This design was run with modified .lib files in place of the original ASAP7 PDK's. Gate delays, capacitances and power were changed (see the excerpt below), so these are not the results of the original ASAP7. The PDK's .lef, .gds and wire RC files are unchanged.

==> src/rtl/minitb_pkg.sv <==
`default_nettype none
// ============================================================================
// Module      : minitb_pkg
// Description : Shared branch opcodes, execution sub-cycle indices and the
//               branch-condition helper for the branch target unit.
// Revision    : 1.0 - initial release
// ============================================================================
package minitb_pkg;

    localparam logic [2:0] BR_NOP  = 3'd0;
    localparam logic [2:0] BR_JMP  = 3'd1;
    localparam logic [2:0] BR_JC   = 3'd2;
    localparam logic [2:0] BR_JNC  = 3'd3;
    localparam logic [2:0] BR_JZ   = 3'd4;
    localparam logic [2:0] BR_JNZ  = 3'd5;
    localparam logic [2:0] BR_CALL = 3'd6;
    localparam logic [2:0] BR_RET  = 3'd7;

    localparam logic [2:0] CYC_IMM_H  = 3'd1;
    localparam logic [2:0] CYC_IMM_M  = 3'd2;
    localparam logic [2:0] CYC_IMM_L  = 3'd3;
    localparam logic [2:0] CYC_DECIDE = 3'd6;
    localparam logic [2:0] CYC_COMMIT = 3'd7;

    localparam int DEFAULT_ADDR_W = 12;

    // ret_ok carries "a return address is available"; forced low when the
    // call/return feature is absent so RET degenerates to NOP.
    function automatic logic br_condition(
        input logic [2:0] op,
        input logic       carry,
        input logic       zero,
        input logic       ret_ok
    );
        logic met;
        case (op)
            BR_JMP, BR_CALL: met = 1'b1;
            BR_JC:           met = carry;
            BR_JNC:          met = ~carry;
            BR_JZ:           met = zero;
            BR_JNZ:          met = ~zero;
            BR_RET:          met = ret_ok;
            default:         met = 1'b0;
        endcase
        return met;
    endfunction

endpackage
`default_nettype wire

==> src/rtl/ret_stack.sv <==
`default_nettype none
// ============================================================================
// Module      : ret_stack
// Description : Return-address LIFO. Entry 0 is always top-of-stack; push
//               shifts down, pop shifts up. Push wins over a same-cycle pop.
// Revision    : 1.0 - initial release
// ============================================================================
module ret_stack
    import minitb_pkg::*;
#(
    parameter  int DEPTH = 4,
    parameter  int WIDTH = DEFAULT_ADDR_W,
    localparam int CNT_W = $clog2(DEPTH + 1)
)(
    input  logic             clk,
    input  logic             reset,
    input  logic             push,
    input  logic             pop,
    input  logic [WIDTH-1:0] din,
    output logic [WIDTH-1:0] top,
    output logic [CNT_W-1:0] depth,
    output logic             full,
    output logic             empty
);

    logic [WIDTH-1:0] r_mem [DEPTH];
    logic [CNT_W-1:0] r_depth;
    logic             w_do_push;
    logic             w_do_pop;

    assign full      = (r_depth == CNT_W'(DEPTH));
    assign empty     = (r_depth == '0);
    assign w_do_push = push & ~full;
    assign w_do_pop  = pop & ~empty & ~push;

    always_ff @(posedge clk or posedge reset) begin
        if (reset) begin
            for (int i = 0; i < DEPTH; i++) begin
                r_mem[i] <= '0;
            end
            r_depth <= '0;
        end else if (w_do_push) begin
            r_mem[0] <= din;
            for (int i = 1; i < DEPTH; i++) begin
                r_mem[i] <= r_mem[i-1];
            end
            r_depth <= r_depth + CNT_W'(1);
        end else if (w_do_pop) begin
            for (int i = 0; i < DEPTH - 1; i++) begin
                r_mem[i] <= r_mem[i+1];
            end
            r_mem[DEPTH-1] <= '0;
            r_depth        <= r_depth - CNT_W'(1);
        end
    end

    assign top   = r_mem[0];
    assign depth = r_depth;

endmodule
`default_nettype wire

==> src/rtl/branch_target_unit.sv <==
`default_nettype none
// ============================================================================
// Module      : branch_target_unit
// Description : Builds the PC jump request from three immediate nibbles and the
//               ALU flags; optional CALL/RET return stack (BRANCH_CALL_RET_EN).
// Revision    : 1.0 - initial release
// ============================================================================
module branch_target_unit
    import minitb_pkg::*;
#(
    parameter int STACK_DEPTH = 4,
    parameter int ADDR_W      = DEFAULT_ADDR_W
)(
    input  logic                             clk,
    input  logic                             reset,
    input  logic                             cpuCe,
    input  logic [2:0]                       cycle,
    input  logic [2:0]                       brOp,
    input  logic [3:0]                       imm,
    input  logic                             carryFlag,
    input  logic                             zeroFlag,
    input  logic [ADDR_W-1:0]                pcount,
    output logic                             jump,
    output logic [ADDR_W-1:0]                jumpAddr,
    output logic [$clog2(STACK_DEPTH+1)-1:0] stackDepth,
    output logic                             stackOvf,
    output logic                             stackUnf
);

    localparam int c_depth_w = $clog2(STACK_DEPTH + 1);

    logic [3:0]        r_imm_h;
    logic [3:0]        r_imm_m;
    logic [3:0]        r_imm_l;
    logic              r_jump;
    logic [ADDR_W-1:0] r_jump_addr;

    logic [ADDR_W-1:0] w_target;
    logic [ADDR_W-1:0] w_ret_addr;
    logic [ADDR_W-1:0] w_next_addr;
    logic              w_ret_ok;
    logic              w_taken;
    logic              w_decide;
    logic              w_commit;

    assign w_decide = cpuCe & (cycle == CYC_DECIDE);
    assign w_commit = cpuCe & (cycle == CYC_COMMIT);
    assign w_target = ADDR_W'({r_imm_h, r_imm_m, r_imm_l});
    assign w_taken  = br_condition(brOp, carryFlag, zeroFlag, w_ret_ok);

    // Only a taken RET redirects to the stack; everything else carries the latched target.
    assign w_next_addr = ((brOp == BR_RET) && w_taken) ? w_ret_addr : w_target;

`ifdef BRANCH_CALL_RET_EN
    logic                 r_push_pend;
    logic                 r_pop_pend;
    logic                 r_ovf;
    logic                 r_unf;
    logic                 w_full;
    logic                 w_empty;
    logic [ADDR_W-1:0]    w_top;
    logic [c_depth_w-1:0] w_depth;

    ret_stack #(
        .DEPTH (STACK_DEPTH),
        .WIDTH (ADDR_W)
    ) u_ret_stack (
        .clk   (clk),
        .reset (reset),
        .push  (w_commit & r_push_pend),
        .pop   (w_commit & r_pop_pend),
        .din   (pcount + ADDR_W'(1)),
        .top   (w_top),
        .depth (w_depth),
        .full  (w_full),
        .empty (w_empty)
    );

    assign w_ret_ok   = ~w_empty;
    assign w_ret_addr = w_top;

    // Stack decision is taken with the branch, applied one frame-cycle later
    // when the PC consumes the request.
    always_ff @(posedge clk or posedge reset) begin
        if (reset) begin
            r_push_pend <= 1'b0;
            r_pop_pend  <= 1'b0;
            r_ovf       <= 1'b0;
            r_unf       <= 1'b0;
        end else if (w_decide) begin
            r_push_pend <= (brOp == BR_CALL) & ~w_full;
            r_pop_pend  <= (brOp == BR_RET) & ~w_empty;
            r_ovf       <= r_ovf | ((brOp == BR_CALL) & w_full);
            r_unf       <= r_unf | ((brOp == BR_RET) & w_empty);
        end else if (w_commit) begin
            r_push_pend <= 1'b0;
            r_pop_pend  <= 1'b0;
        end
    end

    assign stackDepth = w_depth;
    assign stackOvf   = r_ovf;
    assign stackUnf   = r_unf;
`else
    logic w_unused_pcount;

    assign w_ret_ok        = 1'b0;
    assign w_ret_addr      = '0;
    assign w_unused_pcount = ^pcount;
    assign stackDepth      = '0;
    assign stackOvf        = 1'b0;
    assign stackUnf        = 1'b0;
`endif

    always_ff @(posedge clk or posedge reset) begin
        if (reset) begin
            r_imm_h     <= '0;
            r_imm_m     <= '0;
            r_imm_l     <= '0;
            r_jump      <= 1'b0;
            r_jump_addr <= '0;
        end else if (cpuCe) begin
            case (cycle)
                CYC_IMM_H: r_imm_h <= imm;
                CYC_IMM_M: r_imm_m <= imm;
                CYC_IMM_L: r_imm_l <= imm;
                CYC_DECIDE: begin
                    r_jump      <= w_taken;
                    r_jump_addr <= w_next_addr;
                end
                CYC_COMMIT: r_jump <= 1'b0;
                default: ;
            endcase
        end
    end

    assign jump     = r_jump;
    assign jumpAddr = r_jump_addr;

endmodule
`default_nettype wire

==> config.mk <==
export PLATFORM = asap7
export DESIGN_NAME = branch_target_unit
export DESIGN_NICKNAME = d
export VERILOG_FILES = /design/src/rtl/minitb_pkg.sv /design/src/rtl/ret_stack.sv /design/src/rtl/branch_target_unit.sv
export SDC_FILE = /design/constraint.sdc
export NUM_CORES = 1
export LEC_CHECK = 0
export BC_NLDM_LIB_FILES = /design/modified/asap7sc7p5t_AO_RVT_FF_nldm_211120.lib /design/modified/asap7sc7p5t_INVBUF_RVT_FF_nldm_220122.lib /design/modified/asap7sc7p5t_OA_RVT_FF_nldm_211120.lib /design/modified/asap7sc7p5t_SIMPLE_RVT_FF_nldm_211120.lib /design/modified/asap7sc7p5t_SEQ_RVT_FF_nldm_220123.lib
export BUFFER_PORTS_ARGS = -buffer_cell BUFx2_ASAP7_75t_R
export CORE_AREA = 1 1 8 8.2
export CORNER = BC
export CTS_BUF_LIST = BUFx8_ASAP7_75t_R
export CTS_CLUSTER_DIAMETER = 10
export DETAILED_ROUTE_END_ITERATION = 16
export DIE_AREA = 0 0 9 9.2
export RECOVER_POWER = 25
export SYNTH_ARGS = -nofsm -noshare
export SYNTH_HDL_FRONTEND = slang
export SYNTH_SLANG_ARGS = --single-unit
==> constraint.sdc <==
# times in ps, capacitances in fF
create_clock -name clk -period 100 [get_ports clk]
set_clock_uncertainty 10 [all_clocks]
set_input_delay 10 -clock clk [delete_from_list [all_inputs] [get_ports clk]]
set_output_delay 10 -clock clk [all_outputs]
set_load 2 [all_outputs]
==> asap7_excerpts/config.mk <==
# Excerpt of asap7/config.mk
# The design's config.mk overrides what is set with ?=.
export DONT_USE_CELLS          = *x1p*_ASAP7* *xp*_ASAP7*
export DONT_USE_CELLS          += SDF* ICG*
export MIN_ROUTING_LAYER       ?= M2
export MIN_CLK_ROUTING_LAYER   ?= M4
export MAX_ROUTING_LAYER       ?= M7
==> asap7_excerpts/tech.lef <==
# Excerpt of asap7/lef/asap7_tech_1x_201209.lef
LAYER M1
  TYPE ROUTING ;
  DIRECTION VERTICAL ;
  PITCH 0.036 ;
  WIDTH 0.018 ;
END M1
LAYER M2
  TYPE ROUTING ;
  DIRECTION HORIZONTAL ;
  WIDTH 0.018 ;
  PITCH 0.045 0.036 ;
END M2
LAYER M3
  TYPE ROUTING ;
  DIRECTION VERTICAL ;
  PITCH 0.036 ;
  WIDTH 0.018 ;
END M3
LAYER M4
  TYPE ROUTING ;
  DIRECTION HORIZONTAL ;
  PITCH 0.048 ;
  WIDTH 0.024 ;
END M4
LAYER M5
  TYPE ROUTING ;
  DIRECTION VERTICAL ;
  PITCH 0.048 ;
  WIDTH 0.024 ;
END M5
LAYER M6
  TYPE ROUTING ;
  DIRECTION HORIZONTAL ;
  PITCH 0.064 ;
  WIDTH 0.032 ;
END M6
LAYER M7
  TYPE ROUTING ;
  DIRECTION VERTICAL ;
  PITCH 0.064 ;
  WIDTH 0.032 ;
  TYPE ROUTING ;
  DIRECTION VERTICAL ;
END M7
# Excerpt of asap7/lef/asap7sc7p5t_28_R_1x_220121a.lef
SITE asap7sc7p5t
  CLASS CORE ;
  SIZE 0.054 BY 0.270 ;
END asap7sc7p5t
==> asap7_excerpts/setRC.tcl <==
# Excerpt of asap7/setRC.tcl
# Resistance in kohm and capacitance in fF, per um of wire. Final timing uses extracted values instead.
set_layer_rc -layer M2 -resistance 4.62311E-02 -capacitance 1.84542E-01
set_layer_rc -layer M3 -resistance 3.63251E-02 -capacitance 1.53955E-01
set_layer_rc -layer M4 -resistance 2.03083E-02 -capacitance 1.89434E-01
set_layer_rc -layer M5 -resistance 1.93005E-02 -capacitance 1.71593E-01
set_layer_rc -layer M6 -resistance 1.18619E-02 -capacitance 1.76146E-01
set_layer_rc -layer M7 -resistance 1.25311E-02 -capacitance 1.47030E-01
set_wire_rc -signal -resistance 3.23151E-02 -capacitance 1.73323E-01
set_wire_rc -clock -resistance 5.13971E-02 -capacitance 1.44549E-01
==> asap7_excerpts/modified/cells.lib <==
/* modified .lib: these are not the original PDK's values */
/* An excerpt, not the whole library; the values are the modified ones that the flow read. It holds,
   for a selection of cell families, the type with the most instances after synthesis (run 1). Some
   cells of the worst setup path after layout (run 1) are included. Delay tables are given for some
   arcs of that path, cut to the rows and columns near its slews and loads. The other tables are
   samples, cut to their first index points. All files have the units and conditions of the first.
   Other cells, attributes and tables are omitted. */
/* /design/modified/asap7sc7p5t_AO_RVT_FF_nldm_211120.lib (modified) */
library (asap7sc7p5t_AO_RVT_FF_nldm_211120) {
  delay_model : table_lookup;
  capacitive_load_unit (1,ff);
  leakage_power_unit : "1pW";
  time_unit : "1ps";
  voltage_unit : "1V";
  input_threshold_pct_fall : 50;
  input_threshold_pct_rise : 50;
  nom_voltage : 0.77;
  output_threshold_pct_fall : 50;
  output_threshold_pct_rise : 50;
  slew_lower_threshold_pct_fall : 10;
  slew_lower_threshold_pct_rise : 10;
  slew_upper_threshold_pct_fall : 90;
  slew_upper_threshold_pct_rise : 90;
  lu_table_template (delay_template_7x7_x1) {
    variable_1 : input_net_transition;
    variable_2 : total_output_net_capacitance;
  }
  cell (AOI21x1_ASAP7_75t_R) {
    area : 0.11664;
    leakage_power () {
      value : 64.6341;
    }
    pin (Y) {
      direction : output;
      function : "(!A1 * !B) + (!A2 * !B)";
      timing () {
        related_pin : "A1";
        timing_sense : negative_unate;
        timing_type : combinational;
        cell_rise (delay_template_7x7_x1) {
          index_1 ("5, 10");
          index_2 ("0.36, 0.72, 1.44");
          values ( \
            "3.87929, 4.55284, 5.83619", \
            "4.49043, 5.23921, 6.54479" \
          );
        }
      }
    }
    pin (A1) {
      direction : input;
      capacitance : 1.67372;
    }
    pin (A2) {
      direction : input;
      capacitance : 1.47119;
    }
    pin (B) {
      direction : input;
      capacitance : 1.67619;
    }
  }
}
/* /design/modified/asap7sc7p5t_INVBUF_RVT_FF_nldm_220122.lib (modified) */
library (asap7sc7p5t_INVBUF_RVT_FF_nldm_211120) {
  lu_table_template (delay_template_7x7_x1) {
    variable_1 : input_net_transition;
    variable_2 : total_output_net_capacitance;
  }
  power_lut_template (power_template_7x7_x1) {
    variable_1 : input_transition_time;
    variable_2 : total_output_net_capacitance;
  }
  cell (BUFx2_ASAP7_75t_R) {
    area : 0.0729;
    leakage_power () {
      value : 53.0569;
    }
    pin (Y) {
      direction : output;
      function : "A";
      timing () {
        related_pin : "A";
        timing_sense : positive_unate;
        timing_type : combinational;
        cell_rise (delay_template_7x7_x1) {
          index_1 ("5, 10, 20");
          index_2 ("1.44, 2.88, 5.76");
          values ( \
            "7.44314, 8.78456, 11.1632", \
            "8.3375, 9.6755, 12.0556", \
            "9.92247, 11.2521, 13.6262" \
          );
        }
      }
    }
    pin (A) {
      direction : input;
      capacitance : 0.802088;
    }
  }
  cell (INVx1_ASAP7_75t_R) {
    area : 0.04374;
    leakage_power () {
      value : 26.7453;
    }
    pin (Y) {
      direction : output;
      function : "!A";
      timing () {
        related_pin : "A";
        timing_sense : negative_unate;
        timing_type : combinational;
        cell_rise (delay_template_7x7_x1) {
          index_1 ("10, 20");
          index_2 ("1.44, 2.88");
          values ( \
            "6.84248, 9.8188", \
            "9.01259, 12.538" \
          );
        }
      }
      internal_power () {
        related_pin : "A";
        rise_power (power_template_7x7_x1) {
          index_1 ("5, 10, 20");
          index_2 ("0.72, 1.44, 2.88");
          values ( \
            "0.152992, 0.157567, 0.161322", \
            "0.147305, 0.150059, 0.152846", \
            "0.149291, 0.150367, 0.151265" \
          );
        }
      }
    }
    pin (A) {
      direction : input;
      capacitance : 0.786273;
    }
  }
}
/* /design/modified/asap7sc7p5t_OA_RVT_FF_nldm_211120.lib (modified) */
library (asap7sc7p5t_OA_RVT_FF_nldm_211120) {
  lu_table_template (delay_template_7x7_x1) {
    variable_1 : input_net_transition;
    variable_2 : total_output_net_capacitance;
  }
  power_lut_template (power_template_7x7_x1) {
    variable_1 : input_transition_time;
    variable_2 : total_output_net_capacitance;
  }
  cell (OA21x2_ASAP7_75t_R) {
    area : 0.10206;
    leakage_power () {
      value : 124.313;
    }
    pin (Y) {
      direction : output;
      function : "(A1 * B) + (A2 * B)";
      timing () {
        related_pin : "A1";
        timing_sense : positive_unate;
        timing_type : combinational;
        cell_rise (delay_template_7x7_x1) {
          index_1 ("5, 10");
          index_2 ("1.44, 2.88, 5.76");
          values ( \
            "11.6773, 13.5666, 16.803", \
            "12.7684, 14.6582, 17.892" \
          );
        }
      }
      internal_power () {
        related_pin : "B";
        when : "(!A1 * A2)";
        rise_power (power_template_7x7_x1) {
          index_1 ("5, 10, 20");
          index_2 ("1.44, 2.88");
          values ( \
            "0.271953, 0.284538", \
            "0.264563, 0.276313", \
            "0.258606, 0.267015" \
          );
        }
      }
    }
    pin (A1) {
      direction : input;
      capacitance : 0.748212;
    }
    pin (A2) {
      direction : input;
      capacitance : 0.784673;
    }
    pin (B) {
      direction : input;
      capacitance : 0.769948;
    }
  }
}
/* /design/modified/asap7sc7p5t_SIMPLE_RVT_FF_nldm_211120.lib (modified) */
library (asap7sc7p5t_SIMPLE_RVT_FF_nldm_250407) {
  lu_table_template (delay_template_7x7) {
    variable_1 : input_net_transition;
    variable_2 : total_output_net_capacitance;
  }
  cell (AND5x1_ASAP7_75t_R) {
    area : 0.11664;
    cell_leakage_power : 50.6378;
    leakage_power () {
      value : 50.6378;
    }
    pin (Y) {
      direction : output;
      function : "(A * B * C * D * E)";
      timing () {
        related_pin : "A";
        timing_sense : positive_unate;
        timing_type : combinational;
        cell_rise (delay_template_7x7) {
          index_1 ("5, 10, 20");
          index_2 ("5.76, 11.52");
          values ( \
            "34.0465, 48.0675", \
            "35.06, 49.0711", \
            "37.2781, 51.3029" \
          );
        }
      }
    }
    pin (A) {
      direction : input;
      capacitance : 0.809067;
    }
    pin (B) {
      direction : input;
      capacitance : 0.745086;
    }
    pin (C) {
      direction : input;
      capacitance : 0.743065;
    }
    pin (D) {
      direction : input;
      capacitance : 0.742605;
    }
    pin (E) {
      direction : input;
      capacitance : 0.801379;
    }
  }
  cell (NAND3x1_ASAP7_75t_R) {
    area : 0.16038;
    cell_leakage_power : 57.8564;
    leakage_power () {
      value : 57.8564;
    }
    pin (Y) {
      direction : output;
      function : "(!A) + (!B) + (!C)";
      timing () {
        related_pin : "A";
        timing_sense : negative_unate;
        timing_type : combinational;
        cell_rise (delay_template_7x7) {
          index_1 ("5, 10, 20");
          index_2 ("0.72, 1.44");
          values ( \
            "6.41665, 8.35807", \
            "7.85609, 9.75087", \
            "10.0727, 12.4802" \
          );
        }
      }
    }
    pin (A) {
      direction : input;
      capacitance : 1.59116;
    }
    pin (B) {
      direction : input;
      capacitance : 1.5478;
    }
    pin (C) {
      direction : input;
      capacitance : 1.49342;
    }
  }
  cell (OR5x1_ASAP7_75t_R) {
    area : 0.11664;
    cell_leakage_power : 41.1412;
    leakage_power () {
      value : 41.1412;
    }
    pin (Y) {
      direction : output;
      function : "(A) + (B) + (C) + (D) + (E)";
      timing () {
        related_pin : "A";
        timing_sense : positive_unate;
        timing_type : combinational;
        cell_rise (delay_template_7x7) {
          index_1 ("5, 10");
          index_2 ("0.72, 1.44");
          values ( \
            "7.01773, 8.27155", \
            "7.90698, 9.16064" \
          );
        }
      }
    }
    pin (A) {
      direction : input;
      capacitance : 0.731869;
    }
    pin (B) {
      direction : input;
      capacitance : 0.673997;
    }
    pin (C) {
      direction : input;
      capacitance : 0.671411;
    }
    pin (D) {
      direction : input;
      capacitance : 0.671935;
    }
    pin (E) {
      direction : input;
      capacitance : 0.724527;
    }
  }
  cell (TIEHIx1_ASAP7_75t_R) {
    area : 0.04374;
    cell_leakage_power : 0.795658;
    leakage_power () {
      value : 0.795658;
    }
    pin (H) {
      direction : output;
      function : "1";
    }
  }
}
/* /design/modified/asap7sc7p5t_SEQ_RVT_FF_nldm_220123.lib (modified) */
library (asap7sc7p5t_SEQ_RVT_FF_nldm_220123) {
  lu_table_template (delay_template_7x7) {
    variable_1 : input_net_transition;
    variable_2 : total_output_net_capacitance;
  }
  power_lut_template (passive_power_template_7x1) {
    variable_1 : input_transition_time;
  }
  cell (DFFASRHQNx1_ASAP7_75t_R) {
    area : 0.37908;
    leakage_power () {
      value : 144.91;
    }
    pin (QN) {
      direction : output;
      function : "IQN";
      timing () {
        related_pin : "CLK";
        timing_sense : non_unate;
        timing_type : rising_edge;
        cell_fall (delay_template_7x7) {
          index_1 ("5, 10, 20");
          index_2 ("0.72, 1.44");
          values ( \
            "24.1048, 26.6909", \
            "25.116, 27.7054", \
            "26.9655, 29.5508" \
          );
        }
      }
    }
    pin (CLK) {
      direction : input;
      capacitance : 0.553467;
      internal_power () {
        when : "(!D * !RESETN * !SETN * !QN)";
        rise_power (passive_power_template_7x1) {
          index_1 ("5, 10");
          values ( \
            "0.404745, 0.398889" \
          );
        }
      }
    }
    pin (D) {
      direction : input;
      capacitance : 0.685772;
    }
    pin (RESETN) {
      direction : input;
      capacitance : 0.8832;
    }
    pin (SETN) {
      direction : input;
      capacitance : 1.28091;
    }
    ff (IQN,IQNN) {
      clear : "!SETN";
      clocked_on : "CLK";
      next_state : "!D";
      preset : "!RESETN";
    }
  }
}
Results with the modified .lib:
Word-level counts from Yosys, hierarchy flattened
Cells that the tools add are included.

Input bits: 27. Register bits: 25. Output and inout bits: 18. Word-level logic and storage cells: 30.

Bitwise gates (word level): 2. Reduce and logical (&&, ||, !) cells: 8. Equal/unequal tests: 12. Mux-type cells: 3.

Operator list (count): $eq 3x3->1 const B (6); $eq 3x2->1 const B (4); $mux 12 (1); $reduce_and 2->1 (5); $eq 3x1->1 const B (2); $pmux 1 s5 (1); $not 1->1 (2); $pmux 1 s2 (1); $reduce_bool 2->1 (1); $reduce_or 2->1 (1); $logic_and 1x1->1 (1).

Depth between registers and ports, before layout
Gate-level depths: netlist (run 1).

Word-level depth: 5. Gate-level depth with buffers: 5. Depth with buffers taken out: 3.

Least setup slack after synthesis (run 1)
No wires, ideal clock.

Path kind: input to register. From: input port cpuCe. To: register r_jump, in the netlist jump. Arrival: 70.9 ps. Buffers on the path: 1. Cell stages on the path: 4. Required time: 80.4 ps. Slack: 9.5 ps. Cell sequence: BUFx6f -> AND3x4 -> AND5x1 -> AO221x2.

Cells in the longest elaborated chain, start to end: 1.

Ends and longest elaborated chain: start: declaration (RTL line branch_target_unit.sv:16) `input logic cpuCe,`; $reduce_and 2->1 (no line); end signal: assignment (RTL line branch_target_unit.sv:128) `r_jump <= w_taken;`; end: declaration (RTL line branch_target_unit.sv:35) `logic r_jump;`.

No other way between the ends. A chain may end at the register's enable or synchronous reset.

Worst setup path after layout (run 1)
From: register r_jump_addr[7], in the netlist jumpAddr[7]. To: output port jumpAddr[7].

RTL lines: start: declaration (RTL line branch_target_unit.sv:36) `logic [ADDR_W-1:0] r_jump_addr;`; start signal: assignment (RTL line branch_target_unit.sv:129) `r_jump_addr <= w_next_addr;`; end: declaration (RTL line branch_target_unit.sv:24) `output logic [ADDR_W-1:0] jumpAddr,`.

No word-level cell between the ends.

The excerpt's cells in the synthesized netlist (run 1)
Cells by type: INVx1 (count 28, area 1.225 µm²); DFFASRHQNx1 (count 25, area 9.477 µm²); OA21x2 (count 20, area 2.041 µm²); BUFx2 (count 9, area 0.656 µm²); AOI21x1 (count 8, area 0.933 µm²); OR5x1 (count 8, area 0.933 µm²); AND5x1 (count 5, area 0.583 µm²); NAND3x1 (count 1, area 0.160 µm²); TIEHIx1 (count 1, area 0.044 µm²); other types (15) (count 25, area 2.522 µm²); all cells (count 130, area 18.575 µm²).

Slew, load and delay along the final worst setup path (run 1)
With extracted wires. A load is pins plus wire; the timer also models wire resistance, so a delay can differ from the table's value at that load.

Path kind: register to output. Clock arrival at the launching flip-flop: 20.5 ps.

Arc by arc: DFFASRHQNx1 (timing arc CLK->QN, edge in and out rise->fall, wire delay to the input 0.0 ps, input transition 7.9 ps, fanout 1, output load 1.07 fF, arc delay 25.9 ps); INVx1 (timing arc A->Y, edge in and out fall->rise, wire delay to the input 0.1 ps, input transition 10.9 ps, fanout 2, output load 1.73 fF, arc delay 7.6 ps); BUFx2 (timing arc A->Y, edge in and out rise->rise, wire delay to the input 0.1 ps, input transition 10.3 ps, fanout 1, output load 2.16 fF, arc delay 9.0 ps).

Arrival: 63.4 ps. Required time: 80.0 ps. Slack: 16.6 ps.

Results with the modified .lib:
==> impl_metrics.json, run 1 <==
{
  "cts-resized-gates": 0,
  "run_status": "completed",
  "vias": 1335,
  "max_freq_mhz": 12000,
  "wire_per_inst_um": 1.40,
  "hold_path_class": "primary input to flip-flop",
  "required_ps": 80,
  "relSlewSlack_pct": 83.5,
  "initial_utilization_pct": 38.0,
  "die_h_um": 9.20,
  "drt_iter0_markers": 55,
  "fin_cells": 240,
  "postRouteAntennaNets": 0,
  "final_cell_mix": "30 x BUFx2, 29 x INVx1, 25 x DFFASRHQNx1, 25 x TIEHIx1, 20 x OA21x2",
  "cts_tree": "built",
  "place.gp.congestion": 0.485,
  "setup_tns_ps": 0,
  "finalHoldViolCount": 0,
  "syn_area_um2": 18.6,
  "grt_max_degree": 26,
  "path_buf_inv": 2,
  "cp_cell_sequence": "INVx1, BUFx2",
  "peakVddDrop_mv": 10.0,
  "setup_ws_ps": 16.6,
  "syn_to_final_growth_pct": 28.4,
  "synth.distinct_cells": 24,
  "yosys_warnings": 1,
  "clk_pin_slew_worst_paths_ps": 8,
  "slowest_delay_ps": 26,
  "m2Wirelength_um": 120,
  "rows": 26,
  "path_max_fanout": 2,
  "dpl.hpwl_um": 264,
  "final_nets": 216,
  "drc": 0,
  "startpoint_type": "flip-flop",
  "leakagePower_nw": 8.10,
  "final_common_cell": "BUFx2",
  "routed_wl_um": 335,
  "cts_htree_levels": 1,
  "layout_min_cycle_time_ps": 83.4,
  "tightest_slew_ps": 52.8,
  "seq_area_frac_synth_pct": 51.0,
  "pre_cts_ws_ps": 3.23,
  "placedCellCount": 234,
  "clock_latency_ps": 20,
  "crit_type": "flip-flop to primary output",
  "setup_violations": 0,
  "routed_via_density": 5.56,
  "drive_gt1_share_pct": 37.2,
  "die_w_um": 9,
  "postCtsSetupBuffers": 0,
  "drv_cap": 0,
  "cts_buffer_depth": 2,
  "syn_area_per_cell_um2": 0.143,
  "cts_buffers": 3,
  "fill_cells": 268,
  "crit_slowest_cell": "DFFASRHQNx1",
  "crit_family": "flip-flops",
  "end_kind": "primary output",
  "fin_area_um2": 23.9,
  "synth-main-ff-cell": "DFFASRHQNx1",
  "first_pass_iters": 2,
  "clkSinkCount": 25,
  "fin_crit_sh_pct": 83.4,
  "diodes": 0,
  "wl_m4_um": 26,
  "num_io_pins": 45,
  "power_mw": 1.16,
  "cts_root_buf": "BUFx8",
  "synth_cells": 130,
  "synthArstFlopShare_pct": 100,
  "critPathArrivalTime_ps": 63,
  "port_buffers": 27,
  "track_usage_pct": 5.42,
  "grt_pass1_vias": 1323,
  "slew_violations": 0,
  "core_area_um2": 48.9,
  "synth_seq_cells": 25,
  "place_area_um2": 23.2,
  "worst_hold_slack_ps": 2.10,
  "grt-ovfl-total": 0,
  "grt_first_pass_wirelength_um": 567,
  "powerDensity_nw_per_um2": 48600,
  "rsz0062_at_grt": "no",
  "final_core_util_pct": 48.8,
  "dieArea_um2": 82.8,
  "wl_m3_um": 162
}
## layout make-up
| type | count | area, µm² | area share [%] |
|---|---|---|---|
| clock inverters | 1 | 0.0437 | 0.183 |
| flip-flops and latches | 25 | 9.48 | 39.7 |
| inverters | 31 | 1.43 | 5.99 |
| repair buffers | 38 | 3.00 | 12.6 |
| clock buffers | 3 | 0.525 | 2.20 |
| well taps | 52 | 1.52 | 6.36 |
| multi-input cells | 60 | 6.55 | 27.4 |
| tie cells | 30 | 1.31 | 5.50 |
## layer usage
| metal | vias up | part of all wire (%) | track usage (%) |
|---|---|---|---|
| M7 | - | 0 | 0 |
| M6 | 0 | 0 | 0 |
| M5 | 0 | 7.8 | 3.00 |
| M4 | 28 | 7.8 | 1.94 |
| M3 | 74 | 48 | 10.7 |
| M2 | 715 | 36 | 11.0 |
| M1 | 518 | - | - |
## final timing paths
kind / startpoint / end / slack [ps] / cells past startpoint
min in group asynchronous: reset / jumpAddr[7] / 4 / 4
worst max register to register: r_imm_m[3] / jumpAddr[7] / 30 / 3
max in group asynchronous: reset / jumpAddr[8] / 64 / 4
worst min-delay path: imm[1] / r_imm_h[1] / 2 / 3
worst min register to register: r_imm_l[1] / jumpAddr[1] / 18 / 1
worst max-delay path: jumpAddr[7] / jumpAddr[7] / 17 / 2
## kinds of logic (layout without fill, tap and decap cells)
family	after synthesis	count (layout)	share of synthesized area [%]
other	2	30	0.471
flip-flops	25	25	51.0
AND/OR/NAND/NOR	30	30	17.9
buffers and inverters	43	73	13.3
AO/OA/AOI/OAI	30	30	17.3
## state kept, by name, indices dropped and copies added (netlist names)
| register | count |
|---|---|
| jumpAddr | 12 |
| r_imm_h | 4 |
| r_imm_l | 4 |
| jump | 1 |
| r_imm_m | 4 |
## cells in the mapped netlist, types with 2 or more instances
cell         number  area, µm²
OR5x1             8      0.933
AND4x2            2      0.233
INVx1            28       1.22
AOI21x1           8      0.933
AND5x1            5      0.583
INVx2             2      0.117
DFFASRHQNx1      25       9.48
OR3x1             8      0.700
BUFx6f            2      0.292
BUFx2             9      0.656
OA21x2           20       2.04
## timing repair
item,4_1_cts,5_1_grt
hold buffers,2,0
hold endpoints to repair,26,0
setup endpoints to repair,0,0
## worst register-to-register path, stage by stage (launching register included)
cell and delay (ps):
DFFASRHQNx1 25, INVx1 8, OR3x1 7, OA21x2 11
## report_power, final
part           switching (mW)  internal, mW
Combinational           0.174         0.157
Sequential             0.0417         0.540
Clock                   0.127         0.119
Note: power is estimated with default switching activity, not from simulation.
==> run 2: changes to the inputs <==
- clock period: 100 -> 80 ps (I/O delays scaled with it)
Results with the modified .lib:
==> impl_metrics.json, run 2 (synthesis gave the netlist of run 1 again) <==
{
  "run_status": "finished, violations left",
  "violations": "negative setup slack",
  "clkSinkCount": 25,
  "r2r-start": "jumpAddr[8]",
  "drive_gt1_share_pct": 43.3,
  "relSlewSlack_pct": 82.7,
  "peakVddDrop_mv": 12.3,
  "largest_register_ffs": 12,
  "final_nets": 231,
  "grt_first_pass_wirelength_um": 594,
  "whs_path_depth": 3,
  "cts_htree_levels": 1,
  "worstReg2RegEnd": "jumpAddr[8]",
  "num_io_pins": 45,
  "wire_per_inst_um": 1.42,
  "startpoint_type": "flip-flop",
  "fin_cells": 255,
  "leakagePower_nw": 9.15,
  "layout_min_cycle_time_ps": 81.3,
  "placedCellCount": 241,
  "syn_to_final_growth_pct": 37.8,
  "path_max_fanout": 2,
  "max_freq_mhz": 12300,
  "dpl.hpwl_um": 286,
  "postRouteAntennaNets": 0,
  "place.gp.congestion": 0.487,
  "setup_ws_ps": -1.33,
  "rows": 26,
  "r2r_cells": 4,
  "core_area_um2": 48.9,
  "diodes": 0,
  "finalHoldViolCount": 0,
  "fill_cells": 297,
  "die_w_um": 9,
  "clock_latency_ps": 21,
  "cts_tree": "built",
  "grt-ovfl-total": 0,
  "die_h_um": 9.20,
  "fin_crit_sh_pct": 102,
  "routed_wl_um": 363,
  "initial_utilization_pct": 38.0,
  "clk_pin_slew_worst_paths_ps": 9,
  "port_buffers": 27,
  "hold_path_class": "primary input to flip-flop",
  "required_ps": 62,
  "cts_buffer_depth": 2,
  "drt_iter0_markers": 8,
  "rsz0062_at_grt": "yes",
  "min_to": "r_imm_m[2]",
  "drv_cap": 0,
  "powerDensity_nw_per_um2": 59400,
  "track_usage_pct": 5.62,
  "cts_buffers": 3,
  "slew_violations": 0,
  "crit_type": "flip-flop to primary output",
  "rrSetupSlack_ps": 4,
  "vias": 1389,
  "dieArea_um2": 82.8,
  "grt_pass1_vias": 1290,
  "final_cell_mix": "26 x INVx1, 26 x BUFx3, 25 x DFFASRHQNx1, 25 x TIEHIx1, 21 x BUFx2",
  "grt_max_degree": 26,
  "worstHoldStart": "imm[2]",
  "first_pass_iters": 2,
  "critPathArrivalTime_ps": 63,
  "tightest_slew_ps": 55.5,
  "cts_root_buf": "BUFx8",
  "pre_cts_ws_ps": -12.7,
  "drc": 0,
  "routed_via_density": 5.45,
  "end_kind": "primary output",
  "setup_violations": 10
}
run 2: changes by cell type in the layout (fill, tap and decap cells not counted), sizes merged:
cell,previous run,this run
BUF,41,56
run 2: power breakdown:
part	internal (mW)	switching, mW	total (mW)
registers	0.675	0.0547	0.730
logic	0.241	0.235	0.476
clock network	0.150	0.165	0.315
run 2: worst max-delay path by stage:
| stage | start | end | slack (ps) |
|---|---|---|---|
| 3_5_place_dp | cycle[1] | jump | -13 |
| 3_3_place_gp | cycle[1] | jump | -12 |
| 5_1_grt | jumpAddr[3] | jumpAddr[3] | -3 |
| 4_1_cts | jumpAddr[11] | jumpAddr[11] | -2 |
| 2_1_floorplan | cpuCe | jump | -7 |
| 6_report | jumpAddr[11] | jumpAddr[11] | -1 |
run 2: timing repair:
item                                    4_1_cts  5_1_grt
endpoints found under the setup margin       13       13
setup buffers                                 1        3
endpoints found under the hold margin        28        1
hold buffers                                  5        1
gates resized for setup                      13        2
run 2: final cells by class:
class	count	area (µm²)	share of cell area, %
repair buffers	53	4.68	18.3
inverters	31	1.49	5.81
flip-flops and latches	25	9.48	37.0
clock buffers	3	0.525	2.05
multi-input cells	60	6.55	25.6
tie cells	30	1.31	5.13
clock inverters	1	0.0583	0.228
well taps	52	1.52	5.92
run 2: worst max-delay path, cell delays in order, from the launching register on:
cell and delay (ps):
DFFASRHQNx1 28, INVx2 7, BUFx3 8
run 2: stage by stage:
| stage | utilization (%) | setup TNS (ps) | power, mW | area [µm²] | hold slack, ps |
|---|---|---|---|---|---|
| 3_3_place_gp | 49.1 | -241 | 1.16 | 24.0 | 14.6 |
| 6_report | 52.4 | -7.13 | 1.52 | 25.6 | 0.340 |
| 3_5_place_dp | 49.1 | -252 | 1.17 | 24.0 | 14.8 |
| 2_1_floorplan | - | -46.2 | 1.05 | 20.0 | 11.3 |
| 5_1_grt | 52.4 | -34.3 | 1.56 | 25.6 | 0.410 |
| 4_1_cts | 51.6 | -11.0 | 1.51 | 25.3 | 0.305 |
run 2: metal layers:
layer / GRT usage, % / wire (µm) / vias to the layer above / share of wire [%]
M5: 2.59 / 20 / 0 / 5.5
M4: 1.94 / 31 / 24 / 8.5
M7: 0 / 0 / - / 0
M1: - / - / 548 / -
M3: 10.7 / 175 / 63 / 48
M6: 0 / 0 / 0 / 0
M2: 12.4 / 135 / 754 / 37
==> run 3: changes to the inputs <==
- MAX_ROUTING_LAYER: not set -> M5
Results with the modified .lib:
==> impl_metrics.json, run 3 (synthesis gave the netlist of run 1 again) <==
{
  "run_status": "finished, violations left",
  "violations": "negative hold slack, negative setup slack",
  "fin_crit_sh_pct": 102,
  "die_h_um": 9.20,
  "final_cell_mix": "27 x INVx1, 25 x DFFASRHQNx1, 25 x TIEHIx1, 25 x BUFx3",
  "tightest_slew_ps": 65.0,
  "drive_gt1_share_pct": 42.3,
  "internal-power_mw": 1.06,
  "vias": 1376,
  "track_usage_pct": 7.22,
  "path_max_fanout": 2,
  "p_sw_share_pct": 30.0,
  "drc": 0,
  "finalHoldViolCount": 1,
  "setup.worst_path.end": "jumpAddr[11]",
  "cts_tree": "built",
  "routed_via_density": 5.44,
  "dieArea_um2": 82.8,
  "placedCellCount": 242,
  "setup_violations": 10,
  "powerDensity_nw_per_um2": 59400,
  "die_w_um": 9,
  "leakagePower_nw": 9.08,
  "grt_first_pass_wirelength_um": 588,
  "dpl.hpwl_um": 283,
  "cts_buffer_depth": 2,
  "core_area_um2": 48.9,
  "worst_hold_slack_ps": -0.464,
  "cts_buffers": 3,
  "final_nets": 229,
  "pwr-share-seq_pct": 48.2,
  "port_buffers": 27,
  "pwr-share-clk_pct": 21.0,
  "power_switching_uw": 453,
  "place.gp.congestion": 0.521,
  "crit_type": "flip-flop to primary output",
  "routed_wl_um": 354,
  "drv_cap": 0,
  "first_pass_iters": 3,
  "use_m2_pct": 12.7,
  "postRouteAntennaNets": 0,
  "comb_power_share_pct": 30.8,
  "fin_cells": 253,
  "relSlewSlack_pct": 79.7,
  "cp-startpoint": "jumpAddr[11]",
  "peakVddDrop_mv": 13.2,
  "wire_per_inst_um": 1.40,
  "fill_cells": 254,
  "grt_util_m3_pct": 10.1,
  "hold_path_class": "primary input to flip-flop",
  "grt-ovfl-total": 0,
  "critPathArrivalTime_ps": 64,
  "clk_pin_slew_worst_paths_ps": 10,
  "busiest_layer": "M2",
  "grt_pass1_vias": 1298,
  "cts_htree_levels": 1,
  "startpoint_type": "flip-flop",
  "end_kind": "primary output",
  "syn_to_final_growth_pct": 36.9,
  "num_io_pins": 45,
  "rows": 26,
  "cts_root_buf": "BUFx8",
  "diodes": 0,
  "use_m4_pct": 1.63,
  "layout_min_cycle_time_ps": 81.9,
  "largest_register_ffs": 12,
  "slew_violations": 0,
  "grt_max_degree": 26,
  "max_freq_mhz": 12200,
  "r2r_cells": 3,
  "worstReg2RegEnd": "jumpAddr[7]",
  "final_common_cell": "INVx1",
  "drt_iter0_markers": 29,
  "initial_utilization_pct": 38.0,
  "r2r-start": "r_imm_m[3]",
  "rrSetupSlack_ps": 9,
  "setup_ws_ps": -1.86,
  "rsz0062_at_grt": "yes",
  "required_ps": 62,
  "clkSinkCount": 25,
  "clock_latency_ps": 21
}
## run 3: cell types whose count changed in the layout (fill, tap and decap cells not counted), sizes merged
| cell | delta |
|---|---|
| BUF | -2 |
## run 3: power by group through the flow
stage / sequential, mW / combinational [mW] / clock, mW
2_1_floorplan: 0.732 / 0.319 / 0
3_3_place_gp: 0.736 / 0.428 / 0
3_5_place_dp: 0.738 / 0.431 / 0
4_1_cts: 0.730 / 0.462 / 0.319
5_1_grt: 0.734 / 0.486 / 0.329
6_report: 0.729 / 0.465 / 0.317
## run 3: layout make-up
type | count | area [µm²] | area share, %
clock buffer | 3 | 0.525 | 2.06
clock inverter | 1 | 0.0583 | 0.229
sequential | 25 | 9.48 | 37.3
inverter | 31 | 1.47 | 5.79
tap | 52 | 1.52 | 5.96
tie | 30 | 1.31 | 5.16
multi-input combinational | 60 | 6.55 | 25.7
timing repair buffer | 51 | 4.52 | 17.8
## run 3: repair_timing
action | in CTS | in global routing
setup endpoints to repair | 13 | 13
setup buffers | 1 | 1
resized for setup | 13 | 1
hold buffers | 5 | 0
hold endpoints to repair | 28 | 0
pin swaps | 0 | 0
## run 3: through the flow
stage	setup slack, ps	area, µm²	total power [mW]	util [%]	setup TNS, ps
finish	-1.86	25.4	1.51	52.0	-9.08
detailed placement	-13.3	24.1	1.17	49.3	-261
floorplan	-7.01	20.0	1.05	-	-46.2
global route	-4.24	25.4	1.55	52.0	-33.6
global placement	-12.0	24.1	1.16	49.3	-249
CTS	-2.23	25.3	1.51	51.8	-12.9
## run 3: worst min-delay path by stage
stage / startpoint / end / slack, ps / cells after the start
2_1_floorplan: brOp[0] / jump / 11 / 2
3_3_place_gp: reset / jumpAddr[7] / 15 / 3
3_5_place_dp: reset / jumpAddr[4] / 14 / 3
4_1_cts: imm[0] / r_imm_m[0] / 0.1 / 3
5_1_grt: imm[2] / r_imm_h[2] / 0.3 / 3
6_report: imm[0] / r_imm_m[0] / -0.5 / 3
## run 3: worst max-delay path, cell delays in order (launching register included)
cell and delay, ps:
DFFASRHQNx1 26, INVx1 9, BUFx3 8
## run 3: per-layer routing
| layer | up-vias | routed length (µm) |
|---|---|---|
| M5 | 0 | 23 |
| M3 | 62 | 166 |
| M6 | 0 | 0 |
| M4 | 23 | 24 |
| M2 | 747 | 140 |
| M7 | - | 0 |
| M1 | 544 | - |
